Note: the PDK is modified. The flow below ran on ASAP7 with modified .lib files, in which the cells' delays, pin capacitances and power were randomly rescaled. The results are therefore not those of the original ASAP7. The other PDK files (.lef, .gds, wire RC) are unchanged.

[src/rtl/seq_pattern_tx.sv]
// Serial frame transmitter: sync pattern, payload MSB-first, even-parity bit,
// then an idle gap. Feeds the "1011" Moore sequence detector.
module seq_pattern_tx #(
    parameter int                DATA_W   = 8,
    parameter int                SYNC_W   = 4,
    parameter logic [SYNC_W-1:0] SYNC_PAT = 4'b1011,
    parameter int                GAP      = 2
) (
    input  logic              clk,
    input  logic              rst_n,
    input  logic [DATA_W-1:0] data_in,
    input  logic              data_valid,
    output logic              data_ready,
    output logic              out_bit,
    output logic              out_valid,
    output logic              busy,
    output logic              frame_done
);

    localparam int MAX_AB  = (SYNC_W > DATA_W) ? SYNC_W : DATA_W;
    localparam int MAX_LEN = (MAX_AB > GAP) ? MAX_AB : GAP;
    localparam int CNT_W   = (MAX_LEN > 1) ? $clog2(MAX_LEN) : 1;

    localparam logic [CNT_W-1:0] SYNC_LD = CNT_W'(SYNC_W - 1);
    localparam logic [CNT_W-1:0] DATA_LD = CNT_W'(DATA_W - 1);
    localparam logic [CNT_W-1:0] GAP_LD  = CNT_W'((GAP > 0) ? (GAP - 1) : 0);
    localparam logic [CNT_W-1:0] CNT_ZERO = {CNT_W{1'b0}};

    typedef enum logic [2:0] {
        S_IDLE   = 3'd0,
        S_SYNC   = 3'd1,
        S_DATA   = 3'd2,
        S_PARITY = 3'd3,
        S_GAP    = 3'd4
    } state_t;

    function automatic logic f_even_parity(input logic [DATA_W-1:0] d);
        return ^d;
    endfunction

    state_t              r_state;
    logic [CNT_W-1:0]    r_cnt;
    logic [DATA_W-1:0]   r_shift;
    logic [SYNC_W-1:0]   r_sync;
    logic                r_par;
    logic                r_data_ready;
    logic                r_out_bit;
    logic                r_out_valid;
    logic                r_busy;
    logic                r_frame_done;

    state_t              w_state_nxt;
    logic [CNT_W-1:0]    w_cnt_nxt;
    logic [DATA_W-1:0]   w_shift_nxt;
    logic [SYNC_W-1:0]   w_sync_nxt;
    logic                w_par_nxt;
    logic                w_bit_nxt;
    logic                w_valid_nxt;

    // Next-state logic; r_cnt counts the bits still to follow in the current state.
    always_comb begin
        w_state_nxt = r_state;
        w_cnt_nxt   = r_cnt;
        w_shift_nxt = r_shift;
        w_sync_nxt  = r_sync;
        w_par_nxt   = r_par;
        w_bit_nxt   = 1'b0;
        w_valid_nxt = 1'b0;
        case (r_state)
            S_IDLE: begin
                if (data_valid && r_data_ready) begin
                    w_state_nxt = S_SYNC;
                    w_cnt_nxt   = SYNC_LD;
                    w_shift_nxt = data_in;
                    w_par_nxt   = f_even_parity(data_in);
                    w_sync_nxt  = SYNC_PAT << 1;
                    w_bit_nxt   = SYNC_PAT[SYNC_W-1];
                    w_valid_nxt = 1'b1;
                end else begin
                    w_state_nxt = S_IDLE;
                end
            end
            S_SYNC: begin
                w_valid_nxt = 1'b1;
                if (r_cnt == CNT_ZERO) begin
                    w_state_nxt = S_DATA;
                    w_cnt_nxt   = DATA_LD;
                    w_bit_nxt   = r_shift[DATA_W-1];
                    w_shift_nxt = r_shift << 1;
                end else begin
                    w_cnt_nxt   = r_cnt - 1'b1;
                    w_bit_nxt   = r_sync[SYNC_W-1];
                    w_sync_nxt  = r_sync << 1;
                end
            end
            S_DATA: begin
                w_valid_nxt = 1'b1;
                if (r_cnt == CNT_ZERO) begin
                    w_state_nxt = S_PARITY;
                    w_bit_nxt   = r_par;
                end else begin
                    w_cnt_nxt   = r_cnt - 1'b1;
                    w_bit_nxt   = r_shift[DATA_W-1];
                    w_shift_nxt = r_shift << 1;
                end
            end
            S_PARITY: begin
                if (GAP > 0) begin
                    w_state_nxt = S_GAP;
                    w_cnt_nxt   = GAP_LD;
                end else begin
                    w_state_nxt = S_IDLE;
                end
            end
            S_GAP: begin
                if (r_cnt == CNT_ZERO) begin
                    w_state_nxt = S_IDLE;
                end else begin
                    w_cnt_nxt   = r_cnt - 1'b1;
                end
            end
            default: begin
                w_state_nxt = S_IDLE;
            end
        endcase
    end

    // State and registered outputs; ready/busy/done are derived from the state being entered.
    always_ff @(posedge clk or negedge rst_n) begin
        if (!rst_n) begin
            r_state      <= S_IDLE;
            r_cnt        <= CNT_ZERO;
            r_shift      <= {DATA_W{1'b0}};
            r_sync       <= {SYNC_W{1'b0}};
            r_par        <= 1'b0;
            r_data_ready <= 1'b0;
            r_out_bit    <= 1'b0;
            r_out_valid  <= 1'b0;
            r_busy       <= 1'b0;
            r_frame_done <= 1'b0;
        end else begin
            r_state      <= w_state_nxt;
            r_cnt        <= w_cnt_nxt;
            r_shift      <= w_shift_nxt;
            r_sync       <= w_sync_nxt;
            r_par        <= w_par_nxt;
            r_data_ready <= (w_state_nxt == S_IDLE);
            r_out_bit    <= w_bit_nxt;
            r_out_valid  <= w_valid_nxt;
            r_busy       <= (w_state_nxt != S_IDLE);
            r_frame_done <= (w_state_nxt == S_PARITY);
        end
    end

    assign data_ready = r_data_ready;
    assign out_bit    = r_out_bit;
    assign out_valid  = r_out_valid;
    assign busy       = r_busy;
    assign frame_done = r_frame_done;

endmodule
[config.mk]
export PLATFORM = asap7
export DESIGN_NAME = seq_pattern_tx
export DESIGN_NICKNAME = d
export VERILOG_FILES = /design/src/rtl/seq_pattern_tx.sv
export SDC_FILE = /design/constraint.sdc
export NUM_CORES = 1
export LEC_CHECK = 0
export ABC_AREA = 0
export BC_NLDM_LIB_FILES = /design/modified/asap7sc7p5t_AO_RVT_FF_nldm_211120.lib /design/modified/asap7sc7p5t_INVBUF_RVT_FF_nldm_220122.lib /design/modified/asap7sc7p5t_OA_RVT_FF_nldm_211120.lib /design/modified/asap7sc7p5t_SIMPLE_RVT_FF_nldm_211120.lib /design/modified/asap7sc7p5t_SEQ_RVT_FF_nldm_220123.lib
export BUFFER_PORTS_ARGS = -buffer_cell BUFx2_ASAP7_75t_R
export CORE_ASPECT_RATIO = 2
export CORE_UTILIZATION = 58
export CORNER = BC
export DETAILED_ROUTE_END_ITERATION = 12
export GPL_ROUTABILITY_DRIVEN = 0
export GPL_TIMING_DRIVEN = 0
export PLACE_DENSITY = 0.8
export SYNTH_ARGS = -nofsm -noshare
export SYNTH_HDL_FRONTEND = slang
export SYNTH_SLANG_ARGS = --single-unit
[constraint.sdc]
# times in ps, capacitances in fF
create_clock -name clk -period 225 [get_ports clk]
set_input_delay 22.5 -clock clk [delete_from_list [all_inputs] [get_ports clk]]
set_output_delay 22.5 -clock clk [all_outputs]
set_load 0.5 [all_outputs]
[asap7_excerpts/config.mk]
# Some lines of asap7/config.mk
# A value set with ?= is a default, which the design's own settings replace.
export DONT_USE_CELLS          = *x1p*_ASAP7* *xp*_ASAP7*
export DONT_USE_CELLS          += SDF* ICG*
export IO_PLACER_H             ?= M4
export IO_PLACER_V             ?= M5
export PLACE_DENSITY ?= 0.60
export MIN_ROUTING_LAYER       ?= M2
export MIN_CLK_ROUTING_LAYER   ?= M4
export MAX_ROUTING_LAYER       ?= M7
[asap7_excerpts/tech.lef]
# Some lines of asap7/lef/asap7_tech_1x_201209.lef
LAYER M1
  TYPE ROUTING ;
  DIRECTION VERTICAL ;
  PITCH 0.036 ;
  WIDTH 0.018 ;
END M1
LAYER M2
  TYPE ROUTING ;
  DIRECTION HORIZONTAL ;
  WIDTH 0.018 ;
  PITCH 0.045 0.036 ;
END M2
LAYER M3
  TYPE ROUTING ;
  DIRECTION VERTICAL ;
  PITCH 0.036 ;
  WIDTH 0.018 ;
END M3
LAYER M4
  TYPE ROUTING ;
  DIRECTION HORIZONTAL ;
  PITCH 0.048 ;
  WIDTH 0.024 ;
END M4
LAYER M5
  TYPE ROUTING ;
  DIRECTION VERTICAL ;
  PITCH 0.048 ;
  WIDTH 0.024 ;
END M5
LAYER M6
  TYPE ROUTING ;
  DIRECTION HORIZONTAL ;
  PITCH 0.064 ;
  WIDTH 0.032 ;
END M6
LAYER M7
  TYPE ROUTING ;
  DIRECTION VERTICAL ;
  PITCH 0.064 ;
  WIDTH 0.032 ;
  TYPE ROUTING ;
  DIRECTION VERTICAL ;
END M7
# Some lines of asap7/lef/asap7sc7p5t_28_R_1x_220121a.lef
SITE asap7sc7p5t
  CLASS CORE ;
  SIZE 0.054 BY 0.270 ;
END asap7sc7p5t
[asap7_excerpts/setRC.tcl]
# Some lines of asap7/setRC.tcl
# kohm/um and fF/um, for estimates until the routed wires are extracted.
set_layer_rc -layer M2 -resistance 4.62311E-02 -capacitance 1.84542E-01
set_layer_rc -layer M3 -resistance 3.63251E-02 -capacitance 1.53955E-01
set_layer_rc -layer M4 -resistance 2.03083E-02 -capacitance 1.89434E-01
set_layer_rc -layer M5 -resistance 1.93005E-02 -capacitance 1.71593E-01
set_layer_rc -layer M6 -resistance 1.18619E-02 -capacitance 1.76146E-01
set_layer_rc -layer M7 -resistance 1.25311E-02 -capacitance 1.47030E-01
set_wire_rc -signal -resistance 3.23151E-02 -capacitance 1.73323E-01
set_wire_rc -clock -resistance 5.13971E-02 -capacitance 1.44549E-01
[asap7_excerpts/modified/cells.lib]
/* modified .lib: these are not the original PDK's values */
/* Excerpt of the modified library that the flow read. Cells: for some kinds of gate, the type with
   the most total area after synthesis of the first run. Some cells of the worst setup path after
   layout of the first run are included. Some of that path's arcs have their delay table, with only
   the index points near the path's slews and loads. The other tables are samples, cut to their
   first index points. Units and nominal conditions, the same in each file, are given once. Other
   cells, attributes and tables are omitted. */
/* /design/modified/asap7sc7p5t_AO_RVT_FF_nldm_211120.lib (modified) */
library (asap7sc7p5t_AO_RVT_FF_nldm_211120) {
  delay_model : table_lookup;
  capacitive_load_unit (1,ff);
  leakage_power_unit : "1pW";
  time_unit : "1ps";
  voltage_unit : "1V";
  nom_voltage : 0.77;
  lu_table_template (delay_template_7x7_x1) {
    variable_1 : input_net_transition;
    variable_2 : total_output_net_capacitance;
  }
  cell (AO21x1_ASAP7_75t_R) {
    area : 0.08748;
    leakage_power () {
      value : 65.6121;
    }
    pin (Y) {
      direction : output;
      function : "(A1 * A2) + (B)";
    }
    pin (A1) {
      direction : input;
      capacitance : 0.880411;
    }
    pin (A2) {
      direction : input;
      capacitance : 0.900526;
    }
    pin (B) {
      direction : input;
      capacitance : 0.900937;
    }
  }
  cell (AOI21x1_ASAP7_75t_R) {
    area : 0.11664;
    pin (Y) {
      direction : output;
      function : "(!A1 * !B) + (!A2 * !B)";
      timing () {
        related_pin : "A1";
        timing_sense : negative_unate;
        timing_type : combinational;
        cell_rise (delay_template_7x7_x1) {
          index_1 ("20, 40, 80, 160");
          index_2 ("0.36, 0.72, 1.44");
          values ( \
            "8.85029, 10.2828, 12.8404", \
            "10.8987, 12.6831, 15.7664", \
            "13.8268, 16.0953, 20.0115", \
            "18.2845, 21.2695, 26.4174" \
          );
        }
      }
    }
    pin (A1) {
      direction : input;
      capacitance : 1.7605;
    }
    pin (A2) {
      direction : input;
      capacitance : 1.54747;
    }
    pin (B) {
      direction : input;
      capacitance : 1.7631;
    }
  }
}
/* /design/modified/asap7sc7p5t_INVBUF_RVT_FF_nldm_220122.lib (modified) */
library (asap7sc7p5t_INVBUF_RVT_FF_nldm_211120) {
  lu_table_template (delay_template_7x7_x1) {
    variable_1 : input_net_transition;
    variable_2 : total_output_net_capacitance;
  }
  cell (BUFx6f_ASAP7_75t_R) {
    area : 0.1458;
    leakage_power () {
      value : 104.372;
    }
    pin (Y) {
      direction : output;
      function : "A";
      timing () {
        related_pin : "A";
        timing_sense : positive_unate;
        timing_type : combinational;
        cell_rise (delay_template_7x7_x1) {
          index_1 ("5, 10, 20, 40");
          index_2 ("2.88, 5.76, 11.52");
          values ( \
            "12.4094, 14.2949, 17.5555", \
            "14.1583, 16.0343, 19.2666", \
            "16.9723, 18.8701, 22.1164", \
            "20.8276, 22.7785, 26.1062" \
          );
        }
      }
    }
    pin (A) {
      direction : input;
      capacitance : 1.41315;
    }
  }
  cell (INVx1_ASAP7_75t_R) {
    area : 0.04374;
    leakage_power () {
      value : 18.9174;
    }
    pin (Y) {
      direction : output;
      function : "!A";
      timing () {
        related_pin : "A";
        timing_sense : negative_unate;
        timing_type : combinational;
        cell_rise (delay_template_7x7_x1) {
          index_1 ("5, 10, 20");
          index_2 ("0.72, 1.44, 2.88");
          values ( \
            "4.11845, 5.68443, 8.75088", \
            "5.29046, 7.01793, 10.0706", \
            "6.94907, 9.24368, 12.8594" \
          );
        }
      }
    }
    pin (A) {
      direction : input;
      capacitance : 0.950365;
    }
  }
}
/* /design/modified/asap7sc7p5t_OA_RVT_FF_nldm_211120.lib (modified) */
library (asap7sc7p5t_OA_RVT_FF_nldm_211120) {
  lu_table_template (delay_template_7x7_x1) {
    variable_1 : input_net_transition;
    variable_2 : total_output_net_capacitance;
  }
  power_lut_template (power_template_7x7_x1) {
    variable_1 : input_transition_time;
    variable_2 : total_output_net_capacitance;
  }
  cell (OA21x2_ASAP7_75t_R) {
    area : 0.10206;
    leakage_power () {
      value : 47.3572;
    }
    pin (Y) {
      direction : output;
      function : "(A1 * B) + (A2 * B)";
      timing () {
        related_pin : "A2";
        timing_sense : positive_unate;
        timing_type : combinational;
        cell_rise (delay_template_7x7_x1) {
          index_1 ("5, 10, 20");
          index_2 ("1.44, 2.88");
          values ( \
            "12.9322, 15.0906", \
            "14.1037, 16.2619", \
            "16.421, 18.5735" \
          );
        }
      }
      internal_power () {
        related_pin : "B";
        when : "(!A1 * A2)";
        rise_power (power_template_7x7_x1) {
          index_1 ("5, 10, 20");
          index_2 ("1.44, 2.88, 5.76");
          values ( \
            "0.218889, 0.229019, 0.240307", \
            "0.212941, 0.222399, 0.234286", \
            "0.208147, 0.214914, 0.219083" \
          );
        }
      }
    }
    pin (A1) {
      direction : input;
      capacitance : 0.60599;
    }
    pin (A2) {
      direction : input;
      capacitance : 0.63552;
    }
    pin (B) {
      direction : input;
      capacitance : 0.623595;
    }
  }
}
/* /design/modified/asap7sc7p5t_SIMPLE_RVT_FF_nldm_211120.lib (modified) */
library (asap7sc7p5t_SIMPLE_RVT_FF_nldm_250407) {
  lu_table_template (delay_template_7x7) {
    variable_1 : input_net_transition;
    variable_2 : total_output_net_capacitance;
  }
  power_lut_template (power_template_7x7) {
    variable_1 : input_transition_time;
    variable_2 : total_output_net_capacitance;
  }
  cell (AND3x1_ASAP7_75t_R) {
    area : 0.08748;
    cell_leakage_power : 39.3342;
    leakage_power () {
      value : 39.3342;
    }
    pin (Y) {
      direction : output;
      function : "(A * B * C)";
    }
    pin (A) {
      direction : input;
      capacitance : 0.77092;
    }
    pin (B) {
      direction : input;
      capacitance : 0.722687;
    }
    pin (C) {
      direction : input;
      capacitance : 0.761592;
    }
  }
  cell (AND3x2_ASAP7_75t_R) {
    area : 0.10206;
    pin (Y) {
      direction : output;
      function : "(A * B * C)";
      timing () {
        related_pin : "B";
        timing_sense : positive_unate;
        timing_type : combinational;
        cell_rise (delay_template_7x7) {
          index_1 ("5, 10, 20, 40");
          index_2 ("1.44, 2.88, 5.76");
          values ( \
            "20.6955, 23.654, 28.5621", \
            "21.6757, 24.6345, 29.5392", \
            "23.6968, 26.655, 31.549", \
            "27.0448, 30.0606, 35.0504" \
          );
        }
      }
    }
    pin (A) {
      direction : input;
      capacitance : 0.771869;
    }
    pin (B) {
      direction : input;
      capacitance : 0.722555;
    }
    pin (C) {
      direction : input;
      capacitance : 0.761711;
    }
  }
  cell (NAND2x1_ASAP7_75t_R) {
    area : 0.08748;
    cell_leakage_power : 37.2416;
    leakage_power () {
      value : 37.2416;
    }
    pin (Y) {
      direction : output;
      function : "(!A) + (!B)";
      timing () {
        related_pin : "A";
        timing_sense : negative_unate;
        timing_type : combinational;
        cell_rise (delay_template_7x7) {
          index_1 ("5, 10, 20");
          index_2 ("0.72, 1.44, 2.88");
          values ( \
            "9.92632, 12.4892, 17.4711", \
            "12.0243, 14.6025, 19.6183", \
            "15.7367, 18.8044, 24.0179" \
          );
        }
      }
    }
    pin (A) {
      direction : input;
      capacitance : 1.08977;
    }
    pin (B) {
      direction : input;
      capacitance : 1.09136;
    }
  }
  cell (NOR2x1_ASAP7_75t_R) {
    area : 0.08748;
    cell_leakage_power : 26.6063;
    leakage_power () {
      value : 26.6063;
    }
    pin (Y) {
      direction : output;
      function : "(!A * !B)";
    }
    pin (A) {
      direction : input;
      capacitance : 1.07855;
    }
    pin (B) {
      direction : input;
      capacitance : 1.09315;
    }
  }
  cell (NOR2x2_ASAP7_75t_R) {
    area : 0.1458;
    pin (Y) {
      direction : output;
      function : "(!A * !B)";
      timing () {
        related_pin : "B";
        timing_sense : negative_unate;
        timing_type : combinational;
        cell_fall (delay_template_7x7) {
          index_1 ("5, 10, 20, 40");
          index_2 ("11.52, 23.04, 46.08");
          values ( \
            "17.9782, 31.4243, 58.2218", \
            "19.545, 33.0224, 59.8424", \
            "22.679, 36.2024, 63.0602", \
            "28.7236, 42.6161, 69.531" \
          );
        }
      }
    }
    pin (A) {
      direction : input;
      capacitance : 2.08723;
    }
    pin (B) {
      direction : input;
      capacitance : 2.20431;
    }
  }
  cell (OR3x1_ASAP7_75t_R) {
    area : 0.08748;
    cell_leakage_power : 56.7892;
    leakage_power () {
      value : 56.7892;
    }
    pin (Y) {
      direction : output;
      function : "(A) + (B) + (C)";
      timing () {
        related_pin : "A";
        timing_sense : positive_unate;
        timing_type : combinational;
        cell_rise (delay_template_7x7) {
          index_1 ("5, 10");
          index_2 ("0.72, 1.44, 2.88");
          values ( \
            "11.0839, 13.3934, 17.722", \
            "12.6453, 14.9577, 19.2947" \
          );
        }
      }
    }
    pin (A) {
      direction : input;
      capacitance : 0.823656;
    }
    pin (B) {
      direction : input;
      capacitance : 0.772616;
    }
    pin (C) {
      direction : input;
      capacitance : 0.814298;
    }
  }
  cell (TIEHIx1_ASAP7_75t_R) {
    area : 0.04374;
    cell_leakage_power : 0.484314;
    leakage_power () {
      value : 0.484314;
    }
    pin (H) {
      direction : output;
      function : "1";
    }
  }
  cell (XNOR2x2_ASAP7_75t_R) {
    area : 0.16038;
    cell_leakage_power : 126.579;
    leakage_power () {
      value : 126.579;
    }
    pin (Y) {
      direction : output;
      function : "(A * B) + (!A * !B)";
      timing () {
        related_pin : "A";
        timing_sense : non_unate;
        timing_type : combinational;
        cell_rise (delay_template_7x7) {
          index_1 ("5, 10, 20");
          index_2 ("1.44, 2.88, 5.76");
          values ( \
            "25.7118, 28.5233, 33.5711", \
            "27.1445, 29.9627, 35.0054", \
            "29.652, 32.4667, 37.5224" \
          );
        }
      }
      internal_power () {
        related_pin : "B";
        rise_power (power_template_7x7) {
          index_1 ("5, 10");
          index_2 ("1.44, 2.88");
          values ( \
            "1.46064, 1.48369", \
            "1.44668, 1.46835" \
          );
        }
      }
    }
    pin (A) {
      direction : input;
      capacitance : 1.14717;
    }
    pin (B) {
      direction : input;
      capacitance : 1.0752;
    }
  }
}
/* /design/modified/asap7sc7p5t_SEQ_RVT_FF_nldm_220123.lib (modified) */
library (asap7sc7p5t_SEQ_RVT_FF_nldm_220123) {
  lu_table_template (delay_template_7x7) {
    variable_1 : input_net_transition;
    variable_2 : total_output_net_capacitance;
  }
  power_lut_template (passive_power_template_7x1) {
    variable_1 : input_transition_time;
  }
  cell (DFFASRHQNx1_ASAP7_75t_R) {
    area : 0.37908;
    leakage_power () {
      value : 135.376;
    }
    pin (QN) {
      direction : output;
      function : "IQN";
      timing () {
        related_pin : "CLK";
        timing_sense : non_unate;
        timing_type : rising_edge;
        cell_rise (delay_template_7x7) {
          index_1 ("10, 20, 40, 80");
          index_2 ("1.44, 2.88");
          values ( \
            "49.5612, 56.4434", \
            "52.7569, 59.6385", \
            "57.3904, 64.2739", \
            "63.4675, 70.3468" \
          );
        }
      }
    }
    pin (CLK) {
      direction : input;
      capacitance : 0.583656;
      internal_power () {
        when : "(!D * !RESETN * !SETN * !QN)";
        rise_power (passive_power_template_7x1) {
          index_1 ("5, 10, 20");
          values ( \
            "0.2676, 0.263728, 0.259978" \
          );
        }
      }
    }
    pin (D) {
      direction : input;
      capacitance : 0.723178;
    }
    pin (RESETN) {
      direction : input;
      capacitance : 0.931374;
    }
    pin (SETN) {
      direction : input;
      capacitance : 1.35077;
    }
    ff (IQN,IQNN) {
      clear : "!SETN";
      clocked_on : "CLK";
      next_state : "!D";
      preset : "!RESETN";
    }
  }
}
# results with the modified .lib
---- Cells and area after synthesis of the first run, for the excerpt's cell types ----
instances and area
  library cell                   number  area (um^2)
  DFFASRHQNx1                    23      8.719
  XNOR2x2                        8       1.283
  OA21x2                         10      1.021
  AO21x1                         11      0.962
  INVx1                          17      0.744
  BUFx6f                         5       0.729
  AOI21x1                        6       0.700
  NOR2x1                         8       0.700
  NAND2x1                        6       0.525
  AND3x1                         5       0.437
  OR3x1                          5       0.437
  NOR2x2                         2       0.292
  AND3x2                         2       0.204
  TIEHIx1                        1       0.044
  types not in the excerpt (19)  26      3.164
  all cells                      135     19.960

---- Cell delays on the worst setup path of the routed design of the first run ----
With extracted wires. A load is pins plus wire; the timer also models wire resistance, so a delay can differ from the table's value at that load.
launch
  path type ............................... reg2reg
  clock arrival at the launching flip-flop .. 41.9 ps
arc by arc
  library cell  timing arc  transitions   input wire delay (ps)  input transition (ps)  load capacitance (fF)  arc delay (ps)
  DFFASRHQNx1   CLK -> QN   rise -> rise  0.0                    36.4                   1.56                   57.1
  BUFx6f        A -> Y      rise -> rise  0.2                    22.6                   5.06                   18.6
  AND3x2        B -> Y      rise -> rise  0.7                    10.4                   1.46                   21.8
  BUFx6f        A -> Y      rise -> rise  0.1                    10.9                   5.38                   15.7
  AND3x1        C -> Y      rise -> rise  0.8                    10.4                   0.89                   18.6
  OA21x2        A2 -> Y     rise -> rise  0.1                    10.2                   1.57                   14.3
  BUFx6f        A -> Y      rise -> rise  0.1                    7.9                    9.31                   16.9
  NOR2x2        B -> Y      rise -> fall  1.0                    15.1                   13.58                  22.9
  AOI21x1       A1 -> Y     fall -> rise  0.9                    42.3                   0.87                   13.5
end of the path
  arrival ................................. 245.4 ps
  required time ........................... 251.6 ps
  slack ................................... 6.3 ps

# results with the modified .lib
==> flow_metrics.env, run 1 <==
export IMPL_grt_pass1_vias=1360
export IMPL_synth_top_area_share=0.437
export IMPL_hold_path_class="in -> reg"
export IMPL_tns_ps=0
export IMPL_grtUsageTotal=0.0688
export IMPL_viasPerCell=5.32
export IMPL_synth_area_um2=20.0
export IMPL_post_route_period_util=0.972
export IMPL_synth_seq_cells=23
export IMPL_cts_tree="done"
export IMPL_rows=30
export IMPL_design_power_total_mw=1.23
export IMPL_wirelength_um=335
export IMPL_required_ps=252
export IMPL_clk_path_buf_depth=2
export IMPL_avgRoutedWirePerCell_um=1.33
export IMPL_postRouteAntennaNets=0
export IMPL_htreeDepth=1
export IMPL_outcome="finished, final reports clean"
export IMPL_max_freq_ghz=4.57
export IMPL_synthFlopType="DFFASRHQNx1"
export IMPL_initial_core_util=0.600
export IMPL_pre_cts_ws_ps=9.49
export IMPL_tightestPinTransition_ps=62.3
export IMPL_power_per_cell_area_nw_per_um2=48700
export IMPL_crit_fanout=9
export IMPL_drv_slew=0
export IMPL_clock_skew_ps=3.77
export IMPL_core_area_um2=33.2
export IMPL_io_pins=16
export IMPL_drt_iter0_markers=14
export IMPL_hold_viol=0
export IMPL_fill_cells=194
export IMPL_rsz0062_at_grt="false"
export IMPL_die_area_um2=63.3
export IMPL_async_flop_share=1.00
export IMPL_dp_hpwl_um=251
export IMPL_ys_seq_area_frac=0.437
export IMPL_grt_max_degree=17
export IMPL_overflow=0
export IMPL_ir_worst_vdd_mv=15.7
export IMPL_synth_common_cells="23 x DFFASRHQNx1, 17 x INVx1, 11 x AO21x1"
export IMPL_post_dp_cell_area_um2=23.8
export IMPL_root_buffer="BUFx2"
export IMPL_die_height_um=10.3
export IMPL_vias=1336
export IMPL_first_pass_iters=4
export IMPL_synth_cell_type_count=33
export IMPL_cp_arrival_ps=245
export IMPL_clk_pin_slew_ps=36
export IMPL_slew_limit_headroom=0.805
export IMPL_ys_warn_count=1
export IMPL_grt_first_pass_wirelength_um=564
export IMPL_timing_final_crit_period_ps=219
export IMPL_io_buffers=15
export IMPL_diodes=0
export IMPL_path_class="reg -> reg"
export IMPL_setup_violations=0
export IMPL_crit_path_end_kind="flop"
export IMPL_drive_gt1_frac=0.398
export IMPL_synth_area_leader_cell="DFFASRHQNx1"
export IMPL_synth_cells=135
export IMPL_design_area_um2=25.3
export IMPL_final_setup_worst_slack_ps=6.27
export IMPL_cts_sinks=23
export IMPL_final_nets=203
export IMPL_start_kind="flop"
export IMPL_cts_buffers_inserted=3
export IMPL_die_x_um=6.15
export IMPL_clk_latency_ps=42
export IMPL_synth_area_leaders="DFFASRHQNx1 44%, XNOR2x2 6.4%, OA21x2 5.1%"
export IMPL_cap_viol_max_count=0
export IMPL_yosysMostFrequentCell="DFFASRHQNx1"
export IMPL_p_leak_nw=8.04
export IMPL_drcViolationCount=0
export IMPL_synth_avg_cell_area_um2=0.148
export IMPL_syn2layout_area_growth_pct=26.8
power breakdown:
group | switching [mW] | leakage [nW] | internal, mW
clock | 0.0544 | 0.0711 | 0.0270
combinational | 0.453 | 6.07 | 0.439
sequential | 0.0493 | 1.90 | 0.210
logic make-up after synthesis:
kind of cell | synth area share
simple gates | 0.199
flops | 0.437
buf+inv | 0.0913
other cells | 0.00219
compound gates | 0.198
xor+xnor | 0.0723
state kept, by name (all words and copies together), names as in the netlist:
signal and cells:
out_bit 1, frame_done 1, r_sync 3, busy 1, r_par 1, out_valid 1, r_shift 8, data_ready 1
r_cnt 3, r_state 3
path summary, 6_finish.rpt:
| path | slack (ps) | depth (start not counted) | start | end |
|---|---|---|---|---|
| max reg2reg | 6 | 8 | r_cnt[1] | r_shift[7] |
| max in group asynchronous | 158 | 5 | rst_n | r_shift[0] |
| min in group asynchronous | 10 | 4 | rst_n | r_sync[2] |
| min | 3 | 4 | data_in[4] | r_shift[4] |
| max | 6 | 8 | r_cnt[1] | r_shift[7] |
| min reg2reg | 45 | 1 | r_sync[2] | r_sync[3] |
layout by cell type (no fill, tap or decap), drive strengths merged, types with 2 or more instances in the layout:
cell type  Yosys  layout
OR3            7       7
BUF            8      40
XNOR2          8       8
OAI21          4       4
OR4            3       3
OR2            2       2
OA21          10      10
INV           17      18
AND3           7       7
TIEHI          1      23
AO21          12      12
AOI21          6       6
AND2           2       2
NOR2          10      11
DFFASRHQN     23      23
NAND2          7       7
cell type report:
cell class | count | area (um2) | area share
buffer | 8 | 1.11 | 0.0438
clock buffer | 3 | 0.219 | 0.00864
clock inverter | 1 | 0.0583 | 0.00230
inverter | 17 | 0.744 | 0.0294
multi-input combinational | 87 | 9.46 | 0.374
sequential | 23 | 8.72 | 0.344
tap | 60 | 1.75 | 0.0691
tie | 23 | 1.01 | 0.0397
timing repair buffer | 29 | 2.25 | 0.0887
layer usage:
| metal | routed length (um) | share of wire | GRT usage |
|---|---|---|---|
| M5 | 7 | 0.021 | 0.0200 |
| M2 | 95 | 0.28 | 0.119 |
| M4 | 19 | 0.057 | 0.0176 |
| M7 | 0 | 0 | 0 |
| M3 | 213 | 0.64 | 0.168 |
| M6 | 0 | 0 | 0 |
critical path, stage by stage (launching register included):
cell         delay [ps]
DFFASRHQNx1          57
BUFx6f               19
AND3x2               22
BUFx6f               16
AND3x1               19
OA21x2               14
BUFx6f               17
NOR2x2               23
AOI21x1              14
timing repair:
item,CTS,global route
hold buffers,5,0
setup endpoints to repair,0,7
gates resized for setup,0,1
endpoints found under the hold margin,24,0
setup buffers,0,9
metrics by stage:
stage	hold WS, ps	instances	utilization
4_1_cts	3.64	241	0.734
6_report	3.46	251	0.761
2_1_floorplan	2.55	157	-
5_1_grt	3.64	251	0.761
3_3_place_gp	35.9	232	0.715
3_5_place_dp	35.9	232	0.715
Note: power is estimated with default switching activity, not from simulation.
==> inputs of run 2 (changes only) <==
Clock period 225 ps to 220 ps, I/O delays scaled along.
# results with the modified .lib
==> run 2 against run 1 <==
Net effect: final cell count shrank 1.6%; register-to-register slack is essentially flat; global-route usage grew 0.058 points; first-iteration DRC count shrank 7.1%; maximum frequency grew 2.2%; clock skew grew 0.089 ps; total power grew 2.8%; largest cell class unchanged; worst hold slack lost 0.50 ps; clock power grew 2%; highest routed layer unchanged; worst setup slack lost 0.23 ps; critical endpoint unchanged; critical path depth shrank 1; die area is the same.
==> flow_metrics.env, run 2 (synthesis gave the netlist of run 1 again) <==
export IMPL_outcome="finished, final reports clean"
export IMPL_power_per_cell_area_nw_per_um2=50300
export IMPL_postLayoutCoreUtil=0.757
export IMPL_post_dp_cell_area_um2=23.8
export IMPL_path_cells="BUFx6f -> AND3x2 -> BUFx6f -> AND3x1 -> OA21x2 -> NOR2x2 -> AOI21x1"
export IMPL_final_nets=199
export IMPL_dp_hpwl_um=251
export IMPL_die_area_um2=63.3
export IMPL_root_buffer="BUFx2"
export IMPL_tightestPinTransition_ps=89.3
export IMPL_crit_family="simple AND/OR/NAND/NOR gates"
export IMPL_start_kind="flop"
export IMPL_path_buf_inv=2
export IMPL_path_class="reg -> reg"
export IMPL_multiInputGateArea_um2=9.56
export IMPL_core_area_um2=33.2
export IMPL_drive_gt1_frac=0.385
export IMPL_first_pass_iters=3
export IMPL_grt_first_pass_wirelength_um=571
export IMPL_grt_pass1_vias=1376
export IMPL_regToRegSetupSlack_ps=6
export IMPL_design_area_um2=25.2
export IMPL_regMostFlops="r_shift"
export IMPL_rows=30
export IMPL_post_route_period_util=0.973
export IMPL_drv_slew=0
export IMPL_grt_max_degree=24
export IMPL_design_power_total_mw=1.27
export IMPL_clk_latency_ps=42
export IMPL_cp_arrival_ps=240
export IMPL_wirelength_um=327
export IMPL_clk_pin_slew_ps=36
export IMPL_crit_fanout=9
export IMPL_setup_violations=0
export IMPL_grtUsageTotal=0.0694
export IMPL_htreeDepth=1
export IMPL_pre_cts_ws_ps=4.49
export IMPL_hp_start="data_in[4]"
export IMPL_die_x_um=6.15
export IMPL_max_stage_delay_ps=57
export IMPL_io_pins=16
export IMPL_cts_tree="done"
export IMPL_crit_path_top_delay_cell="DFFASRHQNx1"
export IMPL_cap_viol_max_count=0
export IMPL_crit_path_end_kind="flop"
export IMPL_regArea_um2=8.72
export IMPL_drt_iter0_markers=13
export IMPL_drcViolationCount=0
export IMPL_worstHoldPathCells=4
export IMPL_vias=1297
export IMPL_die_height_um=10.3
export IMPL_timing_final_crit_period_ps=214
export IMPL_syn2layout_area_growth_pct=26.2
export IMPL_final_setup_worst_slack_ps=6.04
export IMPL_clk_path_buf_depth=2
export IMPL_viasPerCell=5.25
export IMPL_clock_skew_ps=3.86
export IMPL_required_ps=246
export IMPL_io_buffers=15
export IMPL_fill_cells=194
export IMPL_diodes=0
export IMPL_final_cell_mix="23 x DFFASRHQNx1, 23 x TIEHIx1, 21 x BUFx2, 17 x INVx1, 11 x AO21x1"
export IMPL_overflow=0
export IMPL_reg2reg_to="r_shift[7]"
export IMPL_rr_worst_depth=7
export IMPL_cts_sinks=23
export IMPL_largest_reg_flops=8
export IMPL_ir_worst_vdd_mv=15.7
export IMPL_avgRoutedWirePerCell_um=1.32
export IMPL_holdPathEnd="r_shift[4]"
export IMPL_hold_path_class="in -> reg"
export IMPL_cp_common_cell="BUFx6f"
export IMPL_cts_buffers_inserted=3
export IMPL_max_freq_ghz=4.67
export IMPL_postRouteAntennaNets=0
export IMPL_slew_limit_headroom=0.721
export IMPL_initial_core_util=0.600
export IMPL_hold_viol=0
export IMPL_p_leak_nw=8.07
export IMPL_r2r_start="r_cnt[1]"
-- run 2: cell count changes in the layout (fill, tap and decap cells not counted), sizes merged --
| cell | delta |
|---|---|
| BUF | -4 |
-- run 2: area by class of cell --
cell class | count | share of cell area
inverters | 17 | 0.0295
well taps | 60 | 0.0695
clock buffers | 3 | 0.00869
clock inverters | 1 | 0.00232
plain buffers | 7 | 0.0440
tie cells | 23 | 0.0400
flip-flops and latches | 23 | 0.346
repair buffers | 26 | 0.0799
multi-input cells | 87 | 0.380
-- run 2: what timing repair did --
item | 4_1_cts | 5_1_grt
hold buffers | 3 | 0
hold endpoints to repair | 24 | 0
gates resized for setup | 1 | 3
setup buffers | 3 | 5
gates cloned | 1 | 0
pin swaps | 1 | 2
endpoints found under the setup margin | 7 | 7
-- run 2: worst max-delay path by stage --
stage,from,end,slack [ps],depth (start not counted)
2_1_floorplan,r_cnt[1],r_cnt[1],14,7
3_3_place_gp,r_state[0],r_shift[2],6,7
3_5_place_dp,r_cnt[1],r_shift[3],4,8
4_1_cts,r_state[0],r_shift[3],-0.2,7
5_1_grt,r_state[1],r_shift[6],-0.7,7
6_report,r_cnt[1],r_shift[7],6,7
-- run 2: per-stage QoR --
| stage | cells | setup TNS, ps | hold slack (ps) |
|---|---|---|---|
| 2_1_floorplan | 157 | 0 | 2.05 |
| 3_3_place_gp | 232 | 0 | 35.4 |
| 3_5_place_dp | 232 | 0 | 35.4 |
| 4_1_cts | 243 | -0.191 | 3.14 |
| 5_1_grt | 247 | -0.741 | 2.73 |
| 6_report | 247 | 0 | 2.96 |
-- run 2: layer usage --
metal  GRT usage  wire (um)  vias to the layer above
M7             0          0                        -
M1             -          -                      526
M5        0.0200          7                        0
M6             0          0                        0
M2         0.121         95                      709
M4        0.0176         20                        9
M3         0.169        203                       53
-- run 2: worst reg2reg max path, stage delays in order (launching register included) --
cell         delay [ps]
DFFASRHQNx1          57
BUFx6f               18
AND3x2               22
BUFx6f               16
AND3x1               19
OA21x2               23
NOR2x2               28
AOI21x1              16
-- run 2: report_power, final --
group	switching, mW	internal [mW]	total (mW)
Combinational	0.465	0.454	0.919
Clock	0.0558	0.0276	0.0834
Sequential	0.0506	0.215	0.265
Total	0.571	0.696	1.27
==> inputs of run 3 (changes only) <==
Settings changed: PLACE_DENSITY 0.8 to 0.88.
# results with the modified .lib
==> run 3 against run 2 <==
Net effect: non-clock buffer count grew 1; via count grew 4.9%; global-route usage grew 0.088 points; sequential power is essentially flat; sequential share of layout area is essentially flat; clock skew shrank 0.26 ps; die area is the same; total power shrank 0.42%; largest power group unchanged.
==> flow_metrics.env, run 3 (synthesis gave the netlist of run 1 again) <==
export IMPL_outcome="finished, final reports clean"
export IMPL_r2r_start="r_state[0]"
export IMPL_hp_start="data_in[4]"
export IMPL_vias=1360
export IMPL_avgRoutedWirePerCell_um=1.42
export IMPL_diodes=0
export IMPL_grtUsageTotal=0.0703
export IMPL_drt_iter0_markers=13
export IMPL_final_cell_mix="23 x DFFASRHQNx1, 23 x TIEHIx1, 21 x BUFx2, 17 x INVx1, 11 x AO21x1"
export IMPL_regToRegSetupSlack_ps=3
export IMPL_viasPerCell=5.48
export IMPL_dp_hpwl_um=265
export IMPL_cts_tree="done"
export IMPL_layout_cells_non_filler=248
export IMPL_final_nets=200
export IMPL_setup_violations=0
export IMPL_path_cells="BUFx6f -> XOR2x2 -> AND2x4 -> BUFx6f -> NOR2x1 -> AO21x1 -> AOI21x1"
export IMPL_postLayoutCoreUtil=0.757
export IMPL_worstHoldPathCells=4
export IMPL_final_setup_worst_slack_ps=3.12
export IMPL_path_class="reg -> reg"
export IMPL_die_x_um=6.15
export IMPL_tightestPinTransition_ps=93.5
export IMPL_drive_gt1_frac=0.388
export IMPL_drv_slew=0
export IMPL_root_buffer="BUFx2"
export IMPL_clock_skew_ps=3.60
export IMPL_dpl_cell_count=232
export IMPL_postRouteAntennaNets=0
export IMPL_syn2layout_area_growth_pct=26.0
export IMPL_crit_fanout=10
export IMPL_tns_ps=0
export IMPL_grt_max_degree=24
export IMPL_max_stage_delay_ps=58
export IMPL_hold_ws_ps=2.66
export IMPL_rows=30
export IMPL_timing_final_crit_period_ps=217
export IMPL_hold_viol=0
export IMPL_reg2reg_to="r_shift[2]"
export IMPL_grt_first_pass_wirelength_um=563
export IMPL_clk_latency_ps=42
export IMPL_die_height_um=10.3
export IMPL_clk_pin_slew_ps=36
export IMPL_pre_cts_ws_ps=3.36
export IMPL_p_leak_nw=8.03
export IMPL_overflow=0
export IMPL_cp_common_cell="BUFx6f"
export IMPL_fill_cells=175
export IMPL_cts_sinks=23
export IMPL_required_ps=247
export IMPL_drcViolationCount=0
export IMPL_cap_viol_max_count=0
export IMPL_io_buffers=15
export IMPL_initial_core_util=0.600
export IMPL_first_pass_iters=3
export IMPL_core_area_um2=33.2
export IMPL_rr_worst_depth=7
export IMPL_io_pins=16
export IMPL_crit_path_top_delay_cell="DFFASRHQNx1"
export IMPL_grt_pass1_vias=1335
export IMPL_post_route_period_util=0.986
export IMPL_ir_worst_vdd_mv=13.3
export IMPL_power_per_cell_area_nw_per_um2=50200
export IMPL_start_kind="flop"
export IMPL_holdPathEnd="r_shift[4]"
export IMPL_regMostFlops="r_shift"
export IMPL_max_freq_ghz=4.61
export IMPL_crit_path_end_kind="flop"
export IMPL_die_area_um2=63.3
export IMPL_largest_reg_flops=8
export IMPL_cp_arrival_ps=244
export IMPL_wirelength_um=353
export IMPL_cts_buffers_inserted=3
export IMPL_htreeDepth=1
export IMPL_hold_path_class="in -> reg"
export IMPL_slew_limit_headroom=0.708
export IMPL_clk_path_buf_depth=2
-- run 3: cell types whose count changed in the layout (fill, tap and decap cells not counted), sizes merged --
cell / delta
BUF: +1
-- run 3: final cells by class --
class	count	area, um2	area share
Clock inverter	1	0.0583	0.00232
Inverter	17	0.744	0.0296
Tap cell	60	1.75	0.0696
Timing Repair Buffer	27	2.10	0.0835
Buffer	7	0.991	0.0394
Sequential cell	23	8.72	0.347
Multi-Input combinational cell	87	9.56	0.380
Clock buffer	3	0.219	0.00870
Tie cell	23	1.01	0.0400
-- run 3: power breakdown --
part           total [mW]  switching (mW)  internal (mW)
logic               0.914           0.471          0.443
registers           0.265          0.0504          0.215
clock network      0.0830          0.0555         0.0275
total                1.26           0.577          0.685
-- run 3: stage by stage --
step	cell area, um2	total power, mW
global route	25.2	1.30
finish	25.2	1.26
floorplan	20.9	1.01
detailed placement	23.8	1.10
CTS	24.7	1.23
global placement	23.8	1.08
-- run 3: worst max-delay path by stage --
| stage | startpoint | endpoint | slack, ps |
|---|---|---|---|
| after floorplan | r_cnt[1] | r_cnt[1] | 14 |
| after global placement | r_state[0] | r_shift[2] | 6 |
| after detailed placement | r_state[0] | r_shift[4] | 3 |
| after CTS | r_state[0] | r_shift[2] | 1 |
| after global routing | r_state[0] | r_shift[2] | -0.2 |
| final | r_state[0] | r_shift[2] | 3 |
-- run 3: metal layers --
layer,up-vias,global-route usage,wire length [um]
M1,528,-,-
M2,751,0.118,96
M3,69,0.168,215
M4,12,0.0204,30
M5,0,0.0258,11
M6,0,0,0
M7,-,0,0
-- run 3: repair_timing --
item                                    CTS  global route
endpoints found under the hold margin    24             0
hold buffers                              3             0
cloned                                    0             1
endpoints found under the setup margin    7             8
gates resized for setup                   3             0
setup buffers                             3             6
pin swaps                                 3             3
-- run 3: worst max-delay path, delay by kind of cell (launching register included) --
| family | cells | cell delay [ps] |
|---|---|---|
| DFF | 1 | 58 |
| buffers and inverters | 2 | 43 |
| xor gates and xnor gates | 1 | 34 |
| AOI/OAI and AO/OA | 2 | 31 |
| and+or+nand+nor | 2 | 31 |
